**src/rtl/mealy_bit_serializer.sv**
```systemverilog
// Parallel-to-serial feeder for the sequence detector: valid/ready word input,
// one shift register plus a one-deep holding register for gapless streaming.
module mealy_bit_serializer #(
    parameter int WIDTH     = 8,
    parameter bit MSB_FIRST = 1'b1
) (
    input  logic             clk,
    input  logic             rst_n,
    input  logic [WIDTH-1:0] din,
    input  logic             din_valid,
    output logic             din_ready,
    input  logic             enable,
    output logic             x_out,
    output logic             x_valid,
    output logic             busy,
    output logic             underrun,
    input  logic             clr_underrun
);

    localparam int             CW       = $clog2(WIDTH);
    localparam logic [CW-1:0]  CNT_LAST = CW'(WIDTH - 1);

    logic [WIDTH-1:0] sh_q, sh_d;
    logic [WIDTH-1:0] hold_q, hold_d;
    logic [CW-1:0]    cnt_q, cnt_d;
    logic             sh_full_q, sh_full_d;
    logic             hold_full_q, hold_full_d;
    logic             underrun_q, underrun_d;
    logic             accept_s, consume_s, last_s, free_s;

    // Move the shift register one bit toward its output end, zero fill.
    function automatic logic [WIDTH-1:0] shift_once(input logic [WIDTH-1:0] v);
        if (MSB_FIRST) begin
            return {v[WIDTH-2:0], 1'b0};
        end else begin
            return {1'b0, v[WIDTH-1:1]};
        end
    endfunction

    // Handshake and word-boundary terms shared by next-state and output logic.
    always_comb begin
        consume_s = sh_full_q & enable;
        accept_s  = din_valid & ~hold_full_q;
        last_s    = consume_s & (cnt_q == CNT_LAST);
        free_s    = ~sh_full_q | last_s;
    end

    // State register.
    always_ff @(posedge clk or negedge rst_n) begin
        if (!rst_n) begin
            sh_q        <= {WIDTH{1'b0}};
            hold_q      <= {WIDTH{1'b0}};
            cnt_q       <= {CW{1'b0}};
            sh_full_q   <= 1'b0;
            hold_full_q <= 1'b0;
            underrun_q  <= 1'b0;
        end else begin
            sh_q        <= sh_d;
            hold_q      <= hold_d;
            cnt_q       <= cnt_d;
            sh_full_q   <= sh_full_d;
            hold_full_q <= hold_full_d;
            underrun_q  <= underrun_d;
        end
    end

    // Next state: refill the shift register when it frees up, otherwise park
    // an accepted word in hold while the current word keeps shifting.
    always_comb begin
        sh_d        = sh_q;
        hold_d      = hold_q;
        cnt_d       = cnt_q;
        sh_full_d   = sh_full_q;
        hold_full_d = hold_full_q;
        if (free_s) begin
            cnt_d = {CW{1'b0}};
            if (hold_full_q) begin
                sh_d        = hold_q;
                sh_full_d   = 1'b1;
                hold_full_d = 1'b0;
            end else if (accept_s) begin
                sh_d      = din;
                sh_full_d = 1'b1;
            end else begin
                sh_full_d = 1'b0;
            end
        end else begin
            if (accept_s) begin
                hold_d      = din;
                hold_full_d = 1'b1;
            end else begin
                hold_full_d = hold_full_q;
            end
            if (consume_s) begin
                sh_d  = shift_once(sh_q);
                cnt_d = cnt_q + CW'(1);
            end else begin
                cnt_d = cnt_q;
            end
        end
        // A fresh underrun event takes priority over a clear in the same cycle.
        if (last_s && !hold_full_q && !accept_s) begin
            underrun_d = 1'b1;
        end else if (clr_underrun) begin
            underrun_d = 1'b0;
        end else begin
            underrun_d = underrun_q;
        end
    end

    // Outputs.
    always_comb begin
        din_ready = ~hold_full_q;
        x_valid   = consume_s;
        if (consume_s) begin
            x_out = MSB_FIRST ? sh_q[WIDTH-1] : sh_q[0];
        end else begin
            x_out = 1'b0;
        end
        busy     = sh_full_q | hold_full_q;
        underrun = underrun_q;
    end

endmodule

```
**config.mk**
```make
export PLATFORM = asap7
export DESIGN_NAME = mealy_bit_serializer
export DESIGN_NICKNAME = d
export VERILOG_FILES = /design/src/rtl/mealy_bit_serializer.sv
export SDC_FILE = /design/constraint.sdc
export NUM_CORES = 1
export LEC_CHECK = 0
export ABC_AREA = 1
export BUFFER_PORTS_ARGS = -buffer_cell BUFx4_ASAP7_75t_R
export CAP_MARGIN = 20
export CORE_UTILIZATION = 55
export CORNER = WC
export DETAILED_ROUTE_END_ITERATION = 8
export PLACE_DENSITY = 0.78
export SETUP_SLACK_MARGIN = 10.0
export SLEW_MARGIN = 20
export SYNTH_ARGS = -nofsm -noshare
export SYNTH_HDL_FRONTEND = slang
export SYNTH_SLANG_ARGS = --single-unit
```
**constraint.sdc**
```tcl
# times in ps, capacitances in fF
create_clock -name clk -period 610 [get_ports clk]
set_input_delay 30.5 -clock clk [delete_from_list [all_inputs] [get_ports clk]]
set_output_delay 30.5 -clock clk [all_outputs]
set_load 0.5 [all_outputs]
```
# Word level (Yosys, flattened, before mapping)
# Cells that the tools add are included.
# word_totals
register_bits	22
output_inout_bits	5
wordCells	39
# op_classes
addsub	1
eq_ne	2
muxes	13
bitwise_logic	8
n_reduce_logical	9
# op_table
cell	count
2-to-1 mux 8 bit	4
2-to-1 mux 1 bit	7
2-to-1 mux 3 bit	2
nonzero test 2 bit	3
AND reduction 2 bit	2
adder 3 x 1 -> 3 bit, second input constant	1
AND 1 bit	3
equality test 3 bit, second input constant	1
inequality test 3 bit, second input constant	1
NOT 1 bit	3
logical AND 1 bit	2
zero test 1 bit	2
bitwise OR 1 bit	2

# Longest topological paths before layout
# Gate-level depths: netlist of run 1.
# depth
word_depth	5
ltp_mapped	8
depth_no_buf	8

# Worst setup path after synthesis of run 1
# Ideal clock, no wire load.
# synth_path
kind	register -> register
from	register cnt_q[0]
to	register sh_q[1]
setup_ps	36.9
t_arrival_ps	345.6
required_time_ps	573.1
slack_ps	227.5
path_stages_with_launch	7
path_buffers	1
cell_sequence	DFFASRHQNx1 NOR3x2 AOI21x1 BUFx6f OAI21x1 OAI21x1 NAND2x1
# synth_between
elab_chain_cells	5
elab_cells_between_ends	7
# synth_rtl
item	line_no	text
start, declared	25	logic [CW-1:0] cnt_q, cnt_d;
start signal, assigned	53	cnt_q <= {CW{1'b0}};
start signal, assigned	60	cnt_q <= cnt_d;
equality test 3 bit (*)	44	last_s = consume_s & (cnt_q == CNT_LAST);
AND 1 bit (*)	44	
bitwise OR 1 bit (*)	45	free_s = ~sh_full_q | last_s;
inequality test 3 bit (no source line) / nonzero test 2 bit (equally long branches)	n/a	
AND reduction 2 bit (no source line)	n/a	
end signal, assigned	51	sh_q <= {WIDTH{1'b0}};
end, declared	23	logic [WIDTH-1:0] sh_q, sh_d;
# Mark *: on every way between the ends. The rest lies on a longest branch, timed or not.
# A chain may end at the register's enable or synchronous reset.

# Worst setup path in the final report of run 1
# layout_path
from	register cnt_q[0]
to	register sh_q[4]
# The elaborated chain is that of the path after synthesis.

==> impl_metrics.toml, run 1 <==
[clock_network]
root_buffer = "BUFx2"
tritoncts = "done"
ctsHtreeMaxLevel = 1
cts.clk_slew.worst_paths_ps = 54
clockBufferDepth = 2
insertion_delay_ps = 69
cts_buffers = 3
postCtsSetupRepairBufs = 0
cts.sinks = 22

[critical_path]
reg2regPathDepth = 6
cp_top_family = "compound AO/OA/AOI/OAI gates"
crit_path_end_kind = "flop"
r2r_setup_slack_ps = 156
path_class = "reg2reg"
startpoint_type = "flop"
crit_chain = "NOR2x1 -> NAND2x1 -> OAI21x1 -> AOI21x1 -> NAND2x1 -> NAND2x1"
cp_common_cell = "NAND2x1"
crit_arrival_ps = 496
crit_buf_inv = 0
slowest_delay_ps = 135
timing.rr.end = "sh_q[4]$_DFFE_PN0P_"
crit_required_ps = 653
worst_path_max_delay_cell = "DFFASRHQNx1"
critPathMaxFanout = 12
timing.rr.start = "cnt_q[0]$_DFFE_PN0P_"

[timing]
hold_viol = 0
tns_ps = 0
relSlewSlack_pct = 38.3
setup_viol = 0
fin_crit_sh_pct = 74.4
skew_ps = 6.58
min_period_ps = 454
fmax_ghz = 2.20
drv_slew = 0
rsz0062_at_grt = "false"
holdWs_ps = 7.08
tightestPinTransition_ps = 198

[pwr]
p_per_area_nw_per_um2 = 6080
ir_drop_mv = 4.47
leakage_uw = 0.213

[place]
place_area_um2 = 22.2
portBuffers = 17
gp_congestion = 0.491
dp_hpwl_um = 226

[hold_path]
worstHoldPathType = "in2reg"
hold_depth = 3
hold_end = "sh_full_q$_DFFE_PN0P_"
holdCritStartpoint = "din_valid"

[route]
dr.pass1.iters = 2
dr_total_vias = 1198
ant_nets = 0
avgViaCountPerCell = 5.32
wl_um = 282
drc = 0
drt_iter0_markers = 41
wl_per_cell_um = 1.25

[final_layout]
drive_above_1_share_pct = 21.9
multi_input_area_um2 = 9.10
area_growth_pct = 23.3
final_area_um2 = 23.2
n_antenna_cell = 0
final_nets = 198
mostFrequentLayoutCell = "NAND2x1"
final-seq-area_um2 = 8.34
layout_common_cells = "NAND2x1, NOR2x1, DFFASRHQNx1, TIEHIx1, BUFx4"
final.fill_count = 179

[global_routing]
grt_max_degree = 23
grt_pass1_vias = 1180
gr-usage-all-layers_pct = 6.39
overflow = 0
grt_pass1_wl_um = 509

[run]
maxCapViolations = 0

[die]
start_util_pct = 57.4
io_pins = 18
die-area_um2 = 61.6
coreArea_um2 = 32.8
fp-row-count = 21
dieWidth_um = 7.85
die_h_um = 7.85

[synthesis]
syn-cell-area_um2 = 18.8
syn_area_per_cell_um2 = 0.137
yosysUniqueCellTypes = 21
yosysSeqAreaShare_pct = 44.3
syn_inst = 137
yosysWarningCount = 1
ys_ff_latch = 22

[run_status]
status = "completed"
[routing by layer]
metal  part of all wire [%]  vias to the layer above  GRT usage (%)  wire length, um
M5                      3.2                        0           1.51                9
M4                      6.0                       12           2.22               17
M1                        -                      496              -                -
M7                        0                        -              0                0
M2                       39                      647           14.7              109
M6                        0                        0              0                0
M3                       52                       43           12.9              147
[worst min-delay path: stages]
cell and delay, ps:
BUFx4 36, NOR2x2 24, NAND2x1 17
[synthesized netlist by cell type, drive strengths merged]
library cell	n	share of area (%)
NAND2	26	12
OAI22	1	0.78
AND3	1	0.47
BUF	6	2.8
AO21	9	4.2
AO32	1	0.62
AND2	2	1.2
AOI21	6	3.7
OA211	1	0.62
NOR2	27	13
OAI21	16	9.9
INV	17	4.3
NOR3	1	1.6
TIEHI	1	0.23
DFFASRHQN	22	44
[timing repair]
action,CTS,global route
hold endpoints to repair,31,0
hold buffers,11,0
resized for setup,0,0
[layout make-up]
| cell class | count | area share, % |
|---|---|---|
| Sequential cell | 22 | 36.0 |
| Clock buffer | 3 | 0.943 |
| Inverter | 17 | 3.46 |
| Timing Repair Buffer | 28 | 10.9 |
| Tie cell | 22 | 4.15 |
| Multi-Input combinational cell | 91 | 39.2 |
| Tap cell | 42 | 5.28 |
[how the worst max path moves through the flow]
stage / start / to / slack [ps] / cells after the start
6_report: cnt_q[0]$_DFFE_PN0P_ / sh_q[4]$_DFFE_PN0P_ / 156 / 6
5_1_grt: cnt_q[0]$_DFFE_PN0P_ / sh_q[4]$_DFFE_PN0P_ / 133 / 6
4_1_cts: cnt_q[0]$_DFFE_PN0P_ / sh_q[4]$_DFFE_PN0P_ / 154 / 6
3_5_place_dp: cnt_q[0]$_DFFE_PN0P_ / sh_q[4]$_DFFE_PN0P_ / 160 / 6
3_3_place_gp: cnt_q[0]$_DFFE_PN0P_ / sh_q[4]$_DFFE_PN0P_ / 172 / 6
2_1_floorplan: cnt_q[0]$_DFFE_PN0P_ / sh_q[1]$_DFFE_PN0P_ / 228 / 6
[state kept, by name, summed over array words and instances (netlist names)]
name	count
cnt_q	3
hold_full_q	1
hold_q	8
sh_full_q	1
sh_q	8
underrun	1
[cell families (layout without fill, tap and decap cells)]
kind of cell    after synthesis  after routing  synth area share [%]
buf+inv                      23             48                  7.05
compound gates               34             34                  19.8
other cells                   1             22                 0.233
simple gates                 57             57                  28.5
flops                        22             22                  44.3
[per-stage QoR]
| step | worst slack, ps | utilization [%] | power, uW | std cells |
|---|---|---|---|---|
| after floorplan | 228 | - | 120 | 158 |
| after global placement | 172 | 67.6 | 127 | 211 |
| after detailed placement | 160 | 67.6 | 128 | 211 |
| after CTS | 154 | 70.8 | 142 | 225 |
| after global routing | 133 | 70.8 | 147 | 225 |
| final | 156 | 70.8 | 141 | 225 |
[power breakdown]
| group | internal (uW) | leakage [uW] | total, uW | switching, uW |
|---|---|---|---|---|
| logic | 27.9 | 0.160 | 65.6 | 37.6 |
| clock network | 4.00 | 0.00283 | 13.4 | 9.44 |
| registers | 49.7 | 0.0504 | 61.8 | 12.1 |
| total | 81.6 | 0.213 | 141 | 59.1 |
Note: power is estimated with default switching activity, not from simulation.
==> inputs of run 2 (changes only) <==
--- a/config.mk
+++ b/config.mk
@@ -5,7 +5,7 @@
 export SDC_FILE = /design/constraint.sdc
 export NUM_CORES = 1
 export LEC_CHECK = 0
-export ABC_AREA = 1
+export ABC_AREA = 0
 export BUFFER_PORTS_ARGS = -buffer_cell BUFx4_ASAP7_75t_R
 export CAP_MARGIN = 20
 export CORE_UTILIZATION = 55
==> constraint.sdc (replaced) <==
# times in ps, capacitances in fF
create_clock -name clk -period 470 [get_ports clk]
set_input_delay 23.5 -clock clk [delete_from_list [all_inputs] [get_ports clk]]
set_output_delay 23.5 -clock clk [all_outputs]
set_load 0.5 [all_outputs]
==> impl_metrics.toml, run 2 <==
[clock_network]
cts_resized = 0
postCtsSetupRepairBufs = 0
cts.sinks = 22
insertion_delay_ps = 72
tritoncts = "done"
root_buffer = "BUFx2"
clockBufferDepth = 2
ctsHtreeMaxLevel = 1
cts_buffers = 3
ctsHoldBuffers = 11
cts.clk_slew.worst_paths_ps = 58

[timing]
tns_ps = 0
relSlewSlack_pct = 55.1
fmax_ghz = 2.60
holdWs_ps = 14.3
rsz0062_at_grt = "false"
setup_viol = 0
min_period_ps = 384
tightestPinTransition_ps = 144
skew_ps = 7.75
post-route-worst-setup-slack_ps = 85.8
fin_crit_sh_pct = 81.8
hold_viol = 0
drv_slew = 0

[synthesis]
synth_compound_area_share_pct = 24.1
synth_comb_area_leader = "compound AO/OA/AOI/OAI gates"
synthAdderAreaFrac_pct = 0
yosysWarningCount = 1
synth_xor_area_share_pct = 0.931
ys_async_sr_fraction_pct = 100
synth-simple-area-share_pct = 19.4
ys_ff_latch = 22
yosysUniqueCellTypes = 24
syn_inst = 109
syn-cell-area_um2 = 17.2
yosysTopAreaCell = "DFFASRHQNx1"
syn_area_per_cell_um2 = 0.158
yosysSeqAreaShare_pct = 48.4
yosysMostFrequentCell = "DFFASRHQNx1"
synthTopCellsByArea = "DFFASRHQNx1, NAND2x1, OA21x2, AO32x1, AOI21x1"
ys.flop_type = "DFFASRHQNx1"
yosys.area.top_type_share_pct = 48.4
synth_common_cells = "DFFASRHQNx1, NAND2x1, OA21x2"

[final_layout]
drive_above_1_share_pct = 36.3
final.fill_count = 168
n_antenna_cell = 0
area_growth_pct = 24.6
final_nets = 171
final-seq-area_um2 = 8.34
largestRegisters = "hold_q (8), sh_q (8), cnt_q (3)"
layout_common_cells = "DFFASRHQNx1, TIEHIx1, NAND2x1"
final_util_pct = 71.5
multi_input_area_um2 = 7.65

[die]
coreArea_um2 = 30.0
io_pins = 18
dieWidth_um = 7.60
fp-row-count = 20
start_util_pct = 57.3
die_h_um = 7.60
die-area_um2 = 57.7

[route]
drt_iter0_markers = 19
wl_um = 273
dr.pass1.iters = 3
wl_per_cell_um = 1.39
ant_nets = 0
drc = 0
dr_total_vias = 1181
avgViaCountPerCell = 5.99

[global_routing]
gr-usage-all-layers_pct = 6.31
overflow = 0
grt_pass1_wl_um = 470
grt.m2_usage_pct = 14.9
grt_pass1_vias = 1088
gr-usage-m4_pct = 2.49
grt_util_m3_pct = 10.9
globalRoute.busiestLayer = "M2"
grt_max_degree = 23

[pwr]
leakage_uw = 0.191
p_per_area_nw_per_um2 = 8700
ir_drop_mv = 4.62

[critical_path]
worst_path_max_delay_cell = "DFFASRHQNx1"
crit_required_ps = 447
timing.rr.start = "hold_full_q$_DFFE_PN0P_"
critPathMaxFanout = 7
slowest_delay_ps = 144
endpoint = "x_out"
startpoint = "sh_full_q$_DFFE_PN0P_"
startpoint_type = "flop"
reg2regPathDepth = 5
crit_chain = "INVx1 -> AND3x1 -> BUFx4"
timing.rr.end = "sh_q[4]$_DFFE_PN0P_"
crit_arrival_ps = 361
path_depth = 3
cp_top_family = "flip-flops"
crit_buf_inv = 2
crit_path_end_kind = "primary output"
r2r_setup_slack_ps = 99
path_class = "reg2out"

[run]
maxCapViolations = 0

[place]
gp_congestion = 0.473
dp_slack_ps = 110
dp_hpwl_um = 201
portBuffers = 17

[run_status]
status = "completed"

[hold_path]
worstHoldPathType = "in2async"
-- run 2: changes by cell type in the layout (fill, tap and decap cells not counted), sizes merged, moves of 3 or more --
cell	change
NAND2	-5
NOR2	-25
BUF	+3
AO21	-5
AO32	+7
OAI21	-16
INV	-11
AND3	+3
OA21	+15
-- run 2: logic make-up after synthesis --
logic type,Yosys count
buffers and inverters,13
AO/OA/AOI/OAI,37
XOR/XNOR,1
AND/OR/NAND/NOR,35
other,1
flip-flops,22
-- run 2: metrics by stage --
stage | instance area (um2) | std cells | total power, uW
after floorplan | 18.1 | 130 | 156
after global placement | 20.2 | 181 | 162
after detailed placement | 20.2 | 181 | 163
after CTS | 21.4 | 196 | 187
after global routing | 21.5 | 197 | 194
final | 21.5 | 197 | 187
-- run 2: worst min path at each step --
stage | startpoint | endpoint | slack (ps)
2_1_floorplan | rst_n | cnt_q[0]$_DFFE_PN0P_ | -5
3_3_place_gp | rst_n | cnt_q[1]$_DFFE_PN0P_ | 44
3_5_place_dp | rst_n | cnt_q[1]$_DFFE_PN0P_ | 44
4_1_cts | clr_underrun | underrun$_DFFE_PN0P_ | 6
5_1_grt | din[0] | hold_q[0]$_DFFE_PN0P_ | 11
6_report | rst_n | cnt_q[1]$_DFFE_PN0P_ | 14
-- run 2: area by class of cell --
class | instances | share of cell area (%)
tie | 22 | 4.48
inverter | 6 | 1.22
timing repair buffer | 30 | 12.5
multi-input combinational | 73 | 35.7
clock buffer | 4 | 1.83
tap | 40 | 5.43
sequential | 22 | 38.9
-- run 2: per-layer routing --
| metal | vias up | wire [um] | share of wire, % |
|---|---|---|---|
| M5 | 0 | 13 | 4.8 |
| M1 | 449 | - | - |
| M2 | 657 | 110 | 40 |
| M3 | 60 | 126 | 46 |
| M6 | 0 | 0 | 0 |
| M4 | 15 | 22 | 8.1 |
| M7 | - | 0 | 0 |
-- run 2: worst register-to-register path, stage delays in order (launching register included) --
cell	delay, ps
DFFASRHQNx1	127
BUFx2	88
NAND2x1	25
OA21x2	29
AO32x1	51
AOI21x1	20
-- run 2: power by group --
group	leakage, uW	total [uW]	switching (uW)	internal [uW]
Sequential	0.0585	87.1	16.3	70.7
Clock	0.00613	23.7	12.9	10.7
Combinational	0.126	75.9	31.8	44.0
Total	0.191	187	61.0	125
==> inputs of run 3 (changes only) <==
==> constraint.sdc (replaced) <==
# times in ps, capacitances in fF
create_clock -name clk -period 375 [get_ports clk]
set_input_delay 18.75 -clock clk [delete_from_list [all_inputs] [get_ports clk]]
set_output_delay 18.75 -clock clk [all_outputs]
set_load 0.5 [all_outputs]
==> impl_metrics.toml, run 3 (synthesis gave the netlist of run 2 again) <==
[clock_network]
root_buffer = "BUFx2"
cts.sinks = 22
cts_buffers = 3
tritoncts = "done"
insertion_delay_ps = 70
cts_resized = 0
clockBufferDepth = 2
cts.clk_slew.worst_paths_ps = 54
ctsHtreeMaxLevel = 1

[timing]
skew_ps = 6.98
tightestPinTransition_ps = 146
hold_viol = 0
fin_crit_sh_pct = 94.3
setup_viol = 0
relSlewSlack_pct = 54.3
drv_slew = 0
min_period_ps = 354
rsz0062_at_grt = "false"
fmax_ghz = 2.83
tns_ps = 0

[critical_path]
timing.rr.start = "cnt_q[1]$_DFFE_PN0P_"
crit_chain = "NOR3x2 -> OA211x2 -> AO21x1 -> AOI21x1"
r2r_setup_slack_ps = 21
startpoint_type = "flop"
critPathMaxFanout = 7
reg2regPathDepth = 4
crit_path_end_kind = "flop"
slowest_delay_ps = 121
crit_arrival_ps = 394
crit_required_ps = 416
worst_path_max_delay_cell = "DFFASRHQNx1"
path_class = "reg2reg"
timing.rr.end = "sh_q[4]$_DFFE_PN0P_"

[final_layout]
final.fill_count = 154
area_growth_pct = 25.3
largestRegisters = "hold_q (8), sh_q (8), cnt_q (3)"
final_util_pct = 71.8
drive_above_1_share_pct = 37.1
n_antenna_cell = 0
final_nets = 174
layout_common_cells = "DFFASRHQNx1, TIEHIx1, NAND2x1"

[route]
drc = 0
dr.pass1.iters = 2
dr_total_vias = 1197
avgViaCountPerCell = 6.02
ant_nets = 0
drt_iter0_markers = 23
wl_um = 293
wl_per_cell_um = 1.47

[die]
fp-row-count = 20
dieWidth_um = 7.60
coreArea_um2 = 30.0
io_pins = 18
start_util_pct = 57.3
die-area_um2 = 57.7
die_h_um = 7.60

[pwr]
p_per_area_nw_per_um2 = 10700
leakage_uw = 0.198
ir_drop_mv = 6.70

[global_routing]
gr-usage-all-layers_pct = 6.54
overflow = 0
grt_pass1_wl_um = 501
grt_pass1_vias = 1154
grt_max_degree = 23

[run]
maxCapViolations = 0

[hold_path]
holdCritStartpoint = "clr_underrun"
hold_end = "underrun$_DFFE_PN0P_"
worstHoldPathType = "in2reg"
hold_depth = 4

[place]
dp_hpwl_um = 211
portBuffers = 17
gp_congestion = 0.498

[run_status]
status = "completed"
[run 3: cell count changes in the layout (fill, tap and decap cells not counted)]
| cell | previous run | this run |
|---|---|---|
| BUFx5 | 0 | 1 |
| BUFx3 | 0 | 2 |
| BUFx8 | 1 | 0 |
[run 3: where the power goes]
group | internal [uW] | switching, uW
Clock | 6.50 | 15.6
Sequential | 88.6 | 20.0
Combinational | 57.5 | 42.5
[run 3: layout make-up]
| type | instances | area [um2] | share of cell area, % |
|---|---|---|---|
| flip-flops and latches | 22 | 8.34 | 38.6 |
| tie cells | 22 | 0.962 | 4.46 |
| inverters | 6 | 0.262 | 1.22 |
| repair buffers | 33 | 2.97 | 13.8 |
| multi-input cells | 73 | 7.65 | 35.5 |
| clock buffers | 3 | 0.219 | 1.01 |
| well taps | 40 | 1.17 | 5.41 |
[run 3: worst max path at each step]
stage / from / endpoint / slack (ps)
2_1_floorplan: hold_full_q$_DFFE_PN0P_ / sh_q[7]$_DFFE_PN0P_ / 39
3_3_place_gp: cnt_q[0]$_DFFE_PN0P_ / sh_q[4]$_DFFE_PN0P_ / 28
3_5_place_dp: cnt_q[0]$_DFFE_PN0P_ / sh_q[4]$_DFFE_PN0P_ / 22
4_1_cts: cnt_q[0]$_DFFE_PN0P_ / sh_q[4]$_DFFE_PN0P_ / 15
5_1_grt: cnt_q[1]$_DFFE_PN0P_ / sh_q[2]$_DFFE_PN0P_ / 9
6_report: cnt_q[1]$_DFFE_PN0P_ / sh_q[4]$_DFFE_PN0P_ / 21
[run 3: layer usage]
| metal | vias to the layer above | GRT usage [%] | part of all wire (%) | wire (um) |
|---|---|---|---|---|
| M6 | 0 | 0 | 0 | 0 |
| M1 | 454 | - | - | - |
| M4 | 15 | 1.78 | 7.2 | 21 |
| M2 | 665 | 14.8 | 37 | 108 |
| M7 | - | 0 | 0 | 0 |
| M5 | 0 | 2.62 | 4.4 | 13 |
| M3 | 63 | 13.0 | 51 | 149 |
[run 3: per-stage QoR]
step / cell area, um2 / hold slack [ps] / setup WS [ps] / instances / total power, uW
after floorplan: 18.1 / -9.50 / 39.2 / 130 / 196
after global placement: 20.2 / 39.6 / 27.8 / 181 / 204
after detailed placement: 20.2 / 39.9 / 22.2 / 181 / 206
after CTS: 21.4 / 3.75 / 15.4 / 197 / 228
after global routing: 21.6 / 2.21 / 9.27 / 199 / 240
final: 21.6 / 4.70 / 21.4 / 199 / 231
[run 3: timing repair]
item / in CTS / in global routing
setup buffers: 2 / 2
hold buffers: 11 / 0
endpoints found under the hold margin: 31 / 0
setup endpoints to repair: 2 / 5
[run 3: worst max-delay path, delay by kind of cell (launching register included)]
kind / cells / cell delay [ps]
AOI/OAI and AO/OA: 3 / 155
DFF: 1 / 121
and+or+nand+nor: 1 / 48
